===== src/rtl/reg_bus_pkg.sv =====
// Shared types and defaults for the register-bus initiator.
// Optional feature macro: REG_BUS_VERIFY_EN (write read-back verify).
package reg_bus_pkg;

  localparam int unsigned REG_BUS_DW   = 16;
  localparam int unsigned REG_BUS_NREG = 4;

  // Encoding is fixed; VERIFY keeps its code even when the feature is built out.
  typedef enum logic [1:0] {
    ST_IDLE   = 2'd0,
    ST_ACCESS = 2'd1,
    ST_VERIFY = 2'd2,
    ST_RESP   = 2'd3
  } reg_bus_state_e;

  // Address width for a given target count, never below one bit.
  function automatic int unsigned reg_bus_aw(input int unsigned n);
    return (n > 32'd1) ? 32'($clog2(n)) : 32'd1;
  endfunction

endpackage


===== src/rtl/reg_bus_decode.sv =====
// Target index decoder: one-hot select plus range flag.
module reg_bus_decode
  import reg_bus_pkg::*;
#(
  parameter  int unsigned NREG = REG_BUS_NREG,
  localparam int unsigned AW   = reg_bus_aw(NREG)
) (
  input  logic [AW-1:0]   idx,
  input  logic            en,
  output logic [NREG-1:0] onehot,
  output logic            in_range
);

  // Range check is independent of en; the select only fires when enabled and in range.
  always_comb begin
    onehot   = '0;
    in_range = (32'(idx) < NREG);
    for (int unsigned i = 0; i < NREG; i++) begin
      onehot[i] = en && (32'(idx) == i);
    end
  end

endmodule


===== src/rtl/reg_bus_initiator.sv =====
// Single-outstanding command initiator for the simple register bus.
// Optional feature macro: REG_BUS_VERIFY_EN adds a read-back VERIFY cycle after writes.
module reg_bus_initiator
  import reg_bus_pkg::*;
#(
  parameter  int unsigned DW   = REG_BUS_DW,
  parameter  int unsigned NREG = REG_BUS_NREG,
  localparam int unsigned AW   = reg_bus_aw(NREG)
) (
  input  logic            clk,
  input  logic            rst,
  input  logic            cmd_valid,
  output logic            cmd_ready,
  input  logic            cmd_wr,
  input  logic [AW-1:0]   cmd_addr,
  input  logic [DW-1:0]   cmd_wdata,
  output logic            rsp_valid,
  input  logic            rsp_ready,
  output logic [DW-1:0]   rsp_rdata,
  output logic            rsp_err,
  output logic [NREG-1:0] bus_sel,
  output logic            bus_wr,
  output logic [DW-1:0]   bus_wdata,
  input  logic [DW-1:0]   bus_rdata
);

  localparam logic [1:0] IDLE   = 2'(ST_IDLE);
  localparam logic [1:0] ACCESS = 2'(ST_ACCESS);
  localparam logic [1:0] VERIFY = 2'(ST_VERIFY);
  localparam logic [1:0] RESP   = 2'(ST_RESP);

  logic [1:0]      state_q,     state_d;
  logic            wr_q,        wr_d;
  logic            rsp_valid_q, rsp_valid_d;
  logic [DW-1:0]   rsp_rdata_q, rsp_rdata_d;
  logic            rsp_err_q,   rsp_err_d;
  logic [NREG-1:0] bus_sel_q,   bus_sel_d;
  logic            bus_wr_q,    bus_wr_d;
  logic [DW-1:0]   bus_wdata_q, bus_wdata_d;
`ifdef REG_BUS_VERIFY_EN
  logic [DW-1:0]   wdata_q,     wdata_d;
`endif

  logic            dec_en;
  logic [NREG-1:0] dec_onehot;
  logic            dec_in_range;

  assign dec_en = cmd_valid && (state_q == IDLE);

  reg_bus_decode #(
    .NREG (NREG)
  ) u_decode (
    .idx      (cmd_addr),
    .en       (dec_en),
    .onehot   (dec_onehot),
    .in_range (dec_in_range)
  );

  // Next-state and next-output logic; bus outputs default to idle every cycle.
  always_comb begin
    state_d     = state_q;
    wr_d        = wr_q;
    rsp_valid_d = rsp_valid_q;
    rsp_rdata_d = rsp_rdata_q;
    rsp_err_d   = rsp_err_q;
    bus_sel_d   = '0;
    bus_wr_d    = 1'b0;
    bus_wdata_d = '0;
`ifdef REG_BUS_VERIFY_EN
    wdata_d     = wdata_q;
`endif

    case (state_q)
      IDLE: begin
        if (cmd_valid) begin
          wr_d = cmd_wr;
`ifdef REG_BUS_VERIFY_EN
          wdata_d = cmd_wdata;
`endif
          if (!dec_in_range) begin
            // Out-of-range: respond at once, bus untouched.
            state_d     = RESP;
            rsp_valid_d = 1'b1;
            rsp_rdata_d = '0;
            rsp_err_d   = 1'b1;
          end else begin
            state_d     = ACCESS;
            bus_sel_d   = dec_onehot;
            bus_wr_d    = cmd_wr;
            bus_wdata_d = cmd_wr ? cmd_wdata : '0;
          end
        end
      end

      ACCESS: begin
        if (wr_q) begin
`ifdef REG_BUS_VERIFY_EN
          state_d   = VERIFY;
          bus_sel_d = bus_sel_q;
`else
          state_d     = RESP;
          rsp_valid_d = 1'b1;
          rsp_rdata_d = '0;
          rsp_err_d   = 1'b0;
`endif
        end else begin
          state_d     = RESP;
          rsp_valid_d = 1'b1;
          rsp_rdata_d = bus_rdata;
          rsp_err_d   = 1'b0;
        end
      end

      VERIFY: begin
`ifdef REG_BUS_VERIFY_EN
        state_d     = RESP;
        rsp_valid_d = 1'b1;
        rsp_rdata_d = bus_rdata;
        rsp_err_d   = (bus_rdata != wdata_q);
`else
        state_d = IDLE;
`endif
      end

      RESP: begin
        if (rsp_ready) begin
          state_d     = IDLE;
          rsp_valid_d = 1'b0;
        end
      end

      default: state_d = IDLE;
    endcase
  end

  // State and registered outputs; reset abandons any transaction and drops the bus.
  always_ff @(posedge clk) begin
    if (rst) begin
      state_q     <= IDLE;
      wr_q        <= 1'b0;
      rsp_valid_q <= 1'b0;
      rsp_rdata_q <= '0;
      rsp_err_q   <= 1'b0;
      bus_sel_q   <= '0;
      bus_wr_q    <= 1'b0;
      bus_wdata_q <= '0;
`ifdef REG_BUS_VERIFY_EN
      wdata_q     <= '0;
`endif
    end else begin
      state_q     <= state_d;
      wr_q        <= wr_d;
      rsp_valid_q <= rsp_valid_d;
      rsp_rdata_q <= rsp_rdata_d;
      rsp_err_q   <= rsp_err_d;
      bus_sel_q   <= bus_sel_d;
      bus_wr_q    <= bus_wr_d;
      bus_wdata_q <= bus_wdata_d;
`ifdef REG_BUS_VERIFY_EN
      wdata_q     <= wdata_d;
`endif
    end
  end

  assign cmd_ready = (state_q == IDLE);
  assign rsp_valid = rsp_valid_q;
  assign rsp_rdata = rsp_rdata_q;
  assign rsp_err   = rsp_err_q;
  assign bus_sel   = bus_sel_q;
  assign bus_wr    = bus_wr_q;
  assign bus_wdata = bus_wdata_q;

endmodule


===== config.mk =====
export PLATFORM = ihp-sg13g2
export DESIGN_NAME = reg_bus_initiator
export DESIGN_NICKNAME = d
export VERILOG_FILES = /design/src/rtl/reg_bus_pkg.sv /design/src/rtl/reg_bus_decode.sv /design/src/rtl/reg_bus_initiator.sv
export SDC_FILE = /design/constraint.sdc
export NUM_CORES = 1
export LEC_CHECK = 0
export ABC_AREA = 1
export BUFFER_PORTS_ARGS = -buffer_cell sg13g2_buf_2
export CORE_MARGIN = 20
export CORE_UTILIZATION = 32
export DETAILED_ROUTE_END_ITERATION = 8
export GPL_TIMING_DRIVEN = 1
export SLEW_MARGIN = 20
export SYNTH_ARGS = -nofsm -noshare
export SYNTH_HDL_FRONTEND = slang
export SYNTH_SLANG_ARGS = --single-unit

===== constraint.sdc =====
create_clock -name clk -period 2.6 [get_ports clk]
set_clock_uncertainty 0.2 [all_clocks]
set_input_delay 0.13 -clock clk [delete_from_list [all_inputs] [get_ports clk]]
set_output_delay 0.13 -clock clk [all_outputs]
set_load 0.01 [all_outputs]

### Yosys cells after proc, flatten, opt, wreduce, memory -nomap -nowiden

Cells that the tools add are included.

* output and inout bits: 40
* logic and storage cells: 37
* input port bits: 39
* register bits after elaboration: 41

* eq/ne operators: 8
* mux-type cells: 6
* reduce and logical (&&, ||, !) cells: 13
* bitwise logic cells: 3

Operators with widths (number)
* $mux 16: 1
* $eq 2x2->1 const B: 4
* $pmux 2 s4: 1
* $reduce_and 2->1: 3
* $logic_and 1x1->1: 5
* $eq 2x1->1 const B: 2
* $logic_not 2->1: 2
* $mux 2: 2
* $ne 2x2->1 const B: 2
* $reduce_or 4->1: 1
* $not 1->1: 3
* $reduce_or 3->1: 1
* $pmux 1 s2: 1
* $reduce_bool 2->1: 1
* $mux 1: 1

### Depth between registers and ports, before layout

Gate-level depths: netlist of run 1.

* depth in word-level cells: 3
* gate-level depth with buffers: 6
* depth with buffers taken out: 5

### By module

A second synthesis of run 1 with hierarchy kept.

* cell total of the unflattened synthesis: 155
* area, all modules: 3095.4 um2

Modules (own cells, without submodules)
* reg_bus_initiator: cells each 145, area an instance 3001.0 um2, instances 1, sequential area each 2057.5 um2
* reg_bus_decode: cells each 10, area an instance 94.3 um2, instances 1, sequential area each 0.0 um2

### Worst setup path before layout of run 1

No wires, ideal clock.

* path kind: flip-flop to flip-flop
* start point: register state_q[1]
* end point: register bus_wdata_q[0], in the netlist bus_wdata[0]
* path buffers: 2
* path slack: 1.640 ns
* clock period less this slack: 0.960 ns
* stages on the path, launching flop included: 6
* data arrival time: 0.642 ns
* data required time: 2.282 ns
* library setup time: 0.118 ns
* cells stage by stage: dfrbpq_1 -> nor2_2 -> nand3_1 -> buf_4 -> buf_8 -> nor2b_2

* longest elaborated chain between the ends: 3

Ends and longest elaborated chain
* start, declared: line reg_bus_initiator.sv:32 `logic [1:0] state_q, state_d;`
* start signal, assigned: line reg_bus_initiator.sv:151 `state_q <= state_d;`
* $logic_not 2->1
* net cmd_ready: line reg_bus_initiator.sv:13 `output logic cmd_ready,`
* $not 1->1 (no source line)
* $reduce_or 4->1 (no source line)
* end signal, assigned: line reg_bus_initiator.sv:158 `bus_wdata_q <= bus_wdata_d;`
* end, declared: line reg_bus_initiator.sv:39 `logic [DW-1:0] bus_wdata_q, bus_wdata_d;`

The timed path passes the listed nets, and every way through them passes these cells.
A chain may end at the register's enable or synchronous reset.

### Worst setup path after layout of run 1

* start point: input cmd_valid
* end point: register bus_wdata_q[13], in the netlist bus_wdata[13]

* longest elaborated chain between the ends: 2

Ends and longest elaborated chain
* start, declared: line reg_bus_initiator.sv:12 `input logic cmd_valid,`
* $not 1->1 (no source line)
* $reduce_or 4->1 (no source line)

No other way between the ends.

==> metrics.txt, run 1 <==
status=complete, no violations; nets=388; crit end category=register; Rows=25; Post-Syn Area=3160 um2; synth unique cells=18; Worst Max-Slew Pin Slew=0.223 ns; Yosys top cell area share=63.6%; worst slew margin relative to its limit=91.1%; DRT antenna net count=0; fmax=0.703 GHz; P_int=0.00115 W; Die ar.=19400 um2; DR WL/cell=20.2 um; sequential element share of the synthesized area=63.6%; CTS tree=built; Clock power frac=20.2%; DRC viols=0; initial antenna violation count=0; CTS resizes=0; Hold Buf Count CTS=43; number of CTS-inserted buffers=9; Seq pwr share=65.9%; Placer Congestion=0.514; Critical Path AT=1.32 ns; NetSw=0.000233 W; Well Taps=0; first-pass GRT wire length=10800 um; #FFs+latches synth=41; final hold violation count=0; class of the worst hold path=register to register; # setup viols final=0; Cells after DPL=295; clk slew on worst S/H paths=0.04 ns; global route overflow=0; largest buffer count on any clock path=2; First DRT Iteration DRCs=59; worst-skew pair later-pin latency=0.22 ns; Die Span Y=139 um; critical path type=input port to register; dpl hpwl=5330 um; areal power density over the cells=277 nW/um2; VDD IR-drop max=2.19 mV; critical path peak fanout=8; final hold slack=0.151 ns; logic gate share of total power=14.0%; core area=9340 um2; CTS H-tree lvls=3; Synth Area per Inst=17.9 um2; number of post-CTS setup repair buffers=0; n_diodes=0; Post-Syn Instances=176; RSZ-0062 raised after global routing=no; global-route total usage across every layer=5.18%; area leader, netlist=dfrbpq_1; Post-synth top cells=nand2_1, dfrbpq_1, nor2b_1; Final Non-Filler Cells=354; Die X=139 um; max_cap viols=0; pin count of the biggest net entering global routing=9; top_reg_cell synth=dfrbpq_1; Synthesis Warnings=1; IO Count=79; Detailed Routing Iterations Pass 1=6; final-report max-slew violation count=0; PortBufs=77; Final Util=53.5%; Starting Density=33.8%; vias in the first global route=1619; via density per instance=4.26; Final Critical Period=1.42 ns; Switching Fraction=16.8%; area grow syn2layout=58.1%; count leader, synth=nand2_1; Leak=307 nW; Final Cycle Share=54.7%; clock sink total=41; final setup TNS=0 ns; share of post-route cells with drive strength above 1=27.7%; top area cells in the synthesized netlist=dfrbpq_1, nand2_1, nor2b_1; final WL=7160 um; CP required=2.50 ns; CTS root buffer=buf_4; Vias=1509; CP startpoint kind=input port; pins over their fanout limit=0
-- layer usage --
metal   global-route usage [%]  vias to the layer above  routed length [um]
Metal5                       0                        -                   0
Metal4                   0.144                        0                 142
Metal3                    6.97                       16                2650
Metal2                    14.6                      622                4370
Metal1                       -                      871                   -
-- path summary, 6_finish.rpt --
check                                                from                         to  slack, ns  depth (start not counted)
worst max-delay path                            cmd_valid   bus_wdata[13]$_SDFF_PP0_       1.18                          8
worst min-delay path            rsp_rdata[4]$_SDFFE_PP0P_  rsp_rdata[4]$_SDFFE_PP0P_       0.15                          2
worst max register to register    state_q[1]$_SDFFE_PP0P_     rsp_valid$_SDFFE_PP0P_       1.23                          4
worst min register to register  rsp_rdata[4]$_SDFFE_PP0P_  rsp_rdata[4]$_SDFFE_PP0P_       0.15                          2
-- flip-flops by register name (all words and copies together) (netlist names) --
name and flops:
bus_sel 4, bus_wdata 16, bus_wr 1, rsp_rdata 16
rsp_valid 1, state_q 2, wr_q 1
-- final cells by class --
type / instances / area [um2]
Inverter: 7 / 39.9
Fill cell: 534 / 4350
Multi-Input combinational cell: 118 / 1000
Clock inverter: 7 / 38.1
Timing Repair Buffer: 130 / 1470
Clock buffer: 9 / 131
Sequential cell: 41 / 2010
Tie cell: 42 / 305
-- critical path: stages --
cell           delay (ns)
dlygate4sd3_1        0.35
buf_2                0.08
inv_1                0.04
nor2_2               0.09
nand3_1              0.17
buf_1                0.18
buf_1                0.21
nor2b_2              0.07
-- stage by stage --
step	setup slack (ns)	instance area [um2]	total power (W)
3_5_place_dp	1.30	4120	0.00108
2_1_floorplan	1.64	3450	0.00102
5_1_grt	1.11	5000	0.00144
6_report	1.18	5000	0.00139
3_3_place_gp	1.37	4120	0.00108
4_1_cts	1.18	5000	0.00140
-- placed cells by master, fill, tap and decap left out, drive strengths merged --
cell type,instances
nand2,55
nor2,8
buf,96
dfrbpq,41
inv,14
tiehi,41
nand3b,1
nand2b,18
nand3,3
tielo,1
dlygate4sd3,43
a21oi,1
nor2b,32
-- power groups by stage --
stage | Clock (W) | Sequential (W) | Combinational (W)
2_1_floorplan | 0 | 0.000928 | 0.0000876
4_1_cts | 0.000292 | 0.000912 | 0.000195
3_3_place_gp | 0 | 0.000922 | 0.000155
6_report | 0.000279 | 0.000912 | 0.000194
5_1_grt | 0.000315 | 0.000914 | 0.000214
3_5_place_dp | 0 | 0.000923 | 0.000156
-- cell families (layout without fill, tap and decap cells) --
group | count (synthesis) | in the layout | synth area share, %
buf+inv | 15 | 153 | 4.31
compound gates | 1 | 1 | 0.287
simple gates | 117 | 117 | 31.4
flops | 41 | 41 | 63.6
other cells | 2 | 42 | 0.460
Power figures use the tool's default switching activity.
==> run 2, diff against run 1 <==
==> constraint.sdc (replaced) <==
create_clock -name clk -period 1.2 [get_ports clk]
set_clock_uncertainty 0.2 [all_clocks]
set_input_delay 0.06 -clock clk [delete_from_list [all_inputs] [get_ports clk]]
set_output_delay 0.06 -clock clk [all_outputs]
set_load 0.01 [all_outputs]
==> metrics.txt, run 2 (synthesized netlist as in run 1, its figures left out) <==
status=complete, no violations; worst hold stages=3; Register-to-Register Path Depth=4; nets=385; worst hold start=cmd_addr[1]; DRC viols=0; via density per instance=4.17; Worst Slack Setup Final=0.0710 ns; n_diodes=0; wire length on Metal2=4200 um; # setup viols final=0; CP startpoint kind=input port; sink of the worst hold path=bus_sel[1]$_SDFF_PP0_; PortBufs=77; Vias=1462; most frequent cells in the layout=buf_2, nand2_1, dfrbpq_1, tiehi, dlygate4sd3_1; P_int=0.00249 W; clock sink total=41; CP Cell Sequence=dlygate4sd3_1 > buf_2 > nor2_2 > nand3_1 > buf_2 > buf_4 > nor2b_2; clk slew on worst S/H paths=0.05 ns; Die X=139 um; Reg-to-Reg Start=state_q[1]$_SDFFE_PP0P_; worst slew margin relative to its limit=93.2%; number of CTS-inserted buffers=9; DR WL/cell=19.7 um; fmax=0.886 GHz; dpl hpwl=5150 um; pins over their fanout limit=0; Metal4 routed WL=15 um; Well Taps=0; final-report max-slew violation count=0; CTS root buffer=buf_4; final WL=6930 um; Die Span Y=139 um; crit-path most repeated cell=buf_2; Final Critical Period=1.13 ns; IO Count=79; NetSw=0.000506 W; global route overflow=0; worst-skew pair later-pin latency=0.22 ns; First DRT Iteration DRCs=44; Metal3 wire length=2710 um; Placer Congestion=0.519; commonest non-fill, non-tap cell in the layout=buf_2; Crit path max-delay family=buffers and inverters; Clock power frac=20.2%; DRT antenna net count=0; crit end category=register; CTS tree=built; top layer in use=Metal4; Leak=310 nW; final setup TNS=0 ns; logic gate share of total power=13.9%; Detailed Routing Iterations Pass 1=4; final hold violation count=0; worst path bufs/invs=4; CP peak stage delay=0.36 ns; Rows=25; Starting Density=33.8%; Final Cycle Share=94.1%; areal power density over the cells=607 nW/um2; largest buffer count on any clock path=2; Critical Path AT=1.04 ns; Worst Max-Slew Pin Slew=0.170 ns; global-route total usage across every layer=5.04%; Seq pwr share=65.9%; first-pass GRT wire length=10500 um; Place WS=0.154 ns; area grow syn2layout=56.4%; max_cap viols=0; flop-to-flop setup slack=0.15 ns; Crit-path slowest cell=dlygate4sd3_1; RR Endpoint=rsp_rdata[0]$_SDFFE_PP0P_; CTS H-tree lvls=3; share of post-route cells with drive strength above 1=29.1%; critical path type=input port to register; class of the worst hold path=input port to register; Switching Fraction=16.9%; pin count of the biggest net entering global routing=9; CP required=1.11 ns; VDD IR-drop max=3.70 mV; core area=9340 um2; vias in the first global route=1608; Die ar.=19400 um2; critical path peak fanout=8; RSZ-0062 raised after global routing=no; initial antenna violation count=0
[run 2: how the worst max path moves through the flow]
stage	start	endpoint	slack, ns	depth (start not counted)
2_1_floorplan	state_q[1]$_SDFFE_PP0P_	bus_wdata[0]$_SDFF_PP0_	0.24	5
3_3_place_gp	state_q[1]$_SDFFE_PP0P_	rsp_rdata[0]$_SDFFE_PP0P_	0.16	4
3_5_place_dp	state_q[1]$_SDFFE_PP0P_	rsp_rdata[4]$_SDFFE_PP0P_	0.15	4
4_1_cts	rst	bus_wdata[15]$_SDFF_PP0_	0.07	7
5_1_grt	rst	bus_wdata[13]$_SDFF_PP0_	0.02	7
6_report	rst	bus_wdata[15]$_SDFF_PP0_	0.07	7
[run 2: repair_timing]
item                      in CTS  in global routing
setup buffers                  0                  0
hold buffers                  38                  0
hold endpoints to repair      40                  0
gates resized for setup        0                  0
[run 2: worst register-to-register path, stage by stage, from the launching register on]
cell and delay [ns]:
dfrbpq_1 0.22, nand2b_1 0.19, buf_2 0.16, nand2b_1 0.05
nor2b_1 0.10
[run 2: layout make-up]
cell class	instances	area (um2)
tie	42	305
timing repair buffer	127	1420
clock inverter	7	38.1
sequential	41	2010
clock buffer	9	131
inverter	7	39.9
multi-input combinational	118	1000
fill	528	4400
[run 2: metrics by stage]
step | utilization, % | std cells | total power [W] | hold slack, ns | cell area, um2
after floorplan | - | 216 | 0.00220 | -0.0873 | 3450
after detailed placement | 44.4 | 297 | 0.00234 | -0.00690 | 4150
after CTS | 52.9 | 351 | 0.00303 | 0.116 | 4940
after global placement | 44.4 | 297 | 0.00234 | -0.00381 | 4150
after global routing | 52.9 | 351 | 0.00313 | 0.107 | 4940
final | 52.9 | 351 | 0.00300 | 0.122 | 4940
[run 2: per-layer routing]
| metal | GRT usage [%] | vias up |
|---|---|---|
| Metal1 | - | 863 |
| Metal2 | 13.8 | 593 |
| Metal3 | 7.16 | 6 |
| Metal4 | 0 | 0 |
| Metal5 | 0 | - |
[run 2: power by group through the flow]
stage / combinational (W) / sequential [W] / clock (W)
2_1_floorplan: 0.000190 / 0.00201 / 0
3_3_place_gp: 0.000339 / 0.00200 / 0
3_5_place_dp: 0.000341 / 0.00200 / 0
4_1_cts: 0.000418 / 0.00198 / 0.000637
5_1_grt: 0.000458 / 0.00198 / 0.000688
6_report: 0.000416 / 0.00198 / 0.000607
==> run 3, diff against run 2 <==
--- a/config.mk
+++ b/config.mk
@@ -7,6 +7,7 @@
 export LEC_CHECK = 0
 export ABC_AREA = 1
 export BUFFER_PORTS_ARGS = -buffer_cell sg13g2_buf_2
+export CORE_ASPECT_RATIO = 1.4
 export CORE_MARGIN = 20
 export CORE_UTILIZATION = 32
 export DETAILED_ROUTE_END_ITERATION = 8
==> metrics.txt, run 3 (synthesized netlist as in run 1, its figures left out) <==
Place WS=0.0941 ns; CTS H-tree lvls=3; Worst Max-Slew Pin Slew=0.158 ns; worst-skew pair later-pin latency=0.24 ns; Setup crit start=rsp_ready; critical path type=input port to register; Placer Congestion=0.523; dpl hpwl=5100 um; critical path peak fanout=2; Worst Slack Setup Final=0.0493 ns; fmax=0.869 GHz; status=complete, no violations; worst slew margin relative to its limit=93.7%; global-route total usage across every layer=5.24%; commonest non-fill, non-tap cell in the layout=buf_2; final setup TNS=0 ns; DRT antenna net count=0; global route overflow=0; Multi-input gate area=1010 um2; IO Count=79; nets=392; crit end category=register; first-pass GRT wire length=10500 um; number of CTS-inserted buffers=9; CTS tree=built; Reg area=2010 um2; most frequent cells in the layout=buf_2, nand2_1, dlygate4sd3_1; # setup viols final=0; First DRT Iteration DRCs=51; Rows=30; CP required=1.12 ns; max_cap viols=0; clk slew on worst S/H paths=0.04 ns; CP startpoint kind=input port; Final Cycle Share=95.9%; Die Span Y=158 um; Register-to-Register Path Depth=3; largest buffer count on any clock path=2; VDD IR-drop max=13.5 mV; core area=9470 um2; Starting Density=33.4%; Cells after DPL=297; PortBufs=77; Final Critical Period=1.15 ns; final WL=7160 um; DRC viols=0; pin count of the biggest net entering global routing=9; flop-to-flop setup slack=0.09 ns; DR WL/cell=20.0 um; initial antenna violation count=0; vias in the first global route=1535; RR Endpoint=state_q[1]$_SDFFE_PP0P_; area grow syn2layout=59.9%; Detailed Routing Iterations Pass 1=4; clock sink total=41; final hold slack=0.0418 ns; RSZ-0062 raised after global routing=no; share of post-route cells with drive strength above 1=29.3%; Die ar.=19500 um2; Reg-to-Reg Start=state_q[0]$_SDFFE_PP0P_; Critical Path AT=1.07 ns; areal power density over the cells=598 nW/um2; class of the worst hold path=input port to register; Well Taps=0; Fill cells=543; via density per instance=4.16; final hold violation count=0; pins over their fanout limit=0; final-report max-slew violation count=0; CTS root buffer=buf_4; Leak=309 nW; Final Non-Filler Cells=358; Critical Path Sink=state_q[1]$_SDFFE_PP0P_; Vias=1488; Die X=124 um; n_diodes=0
[run 3: cell count changes in the layout (fill, tap and decap cells not counted)]
| cell | delta |
|---|---|
| dlygate4sd3_1 | +5 |
| buf_2 | +1 |
| buf_4 | +1 |
| nand2b_1 | -1 |
| nand2b_2 | +1 |
[run 3: stage by stage]
step                utilization [%]  instance area [um2]  total power, W
finish                         53.3                 5050         0.00302
global placement               43.8                 4150         0.00234
CTS                            53.0                 5020         0.00305
floorplan                         -                 3450         0.00220
detailed placement             43.8                 4150         0.00234
global route                   53.3                 5050         0.00316
[run 3: how the worst min path moves through the flow]
stage / depth (start not counted) / startpoint / to / slack, ns
after detailed placement: 2 / cmd_addr[1] / bus_sel[0]$_SDFF_PP0_ / -0.007
after floorplan: 1 / rst / rsp_valid$_SDFFE_PP0P_ / -0.09
final: 5 / rst / rsp_rdata[7]$_SDFFE_PP0P_ / 0.04
after global routing: 5 / rst / rsp_rdata[10]$_SDFFE_PP0P_ / 0.08
after CTS: 5 / rst / rsp_rdata[7]$_SDFFE_PP0P_ / 0.06
after global placement: 2 / cmd_addr[1] / bus_sel[1]$_SDFF_PP0_ / -0.006
[run 3: timing repair]
action,4_1_cts,5_1_grt
hold buffers,43,0
setup endpoints to repair,0,17
setup buffers,0,2
endpoints found under the hold margin,40,0
gates resized for setup,0,2
[run 3: critical path, stage by stage]
cell,delay (ns)
dlygate4sd3_1,0.37
buf_2,0.08
nand2_1,0.04
nand3_1,0.08
dlygate4sd3_1,0.41
inv_1,0.03
[run 3: routing by layer]
| metal | wire, um | global-route usage [%] | share of wire (%) | vias up |
|---|---|---|---|---|
| Metal4 | 76 | 0 | 1.1 | 0 |
| Metal2 | 4330 | 14.9 | 60 | 592 |
| Metal3 | 2750 | 7.20 | 38 | 19 |
| Metal1 | - | - | - | 877 |
| Metal5 | 0 | 0 | 0 | - |
[run 3: report_power, final]
part | internal [W] | switching [W] | total, W
combinational | 0.000263 | 0.000166 | 0.000429
sequential | 0.00195 | 0.0000246 | 0.00198
clock | 0.000293 | 0.000323 | 0.000616
total | 0.00251 | 0.000513 | 0.00302
[run 3: final cells by class]
| cell class | count | share of cell area, % |
|---|---|---|
| clock buffer | 9 | 2.59 |
| clock inverter | 7 | 0.754 |
| inverter | 7 | 0.790 |
| multi-input combinational | 118 | 19.9 |
| sequential | 41 | 39.8 |
| tie | 42 | 6.03 |
| timing repair buffer | 134 | 30.2 |
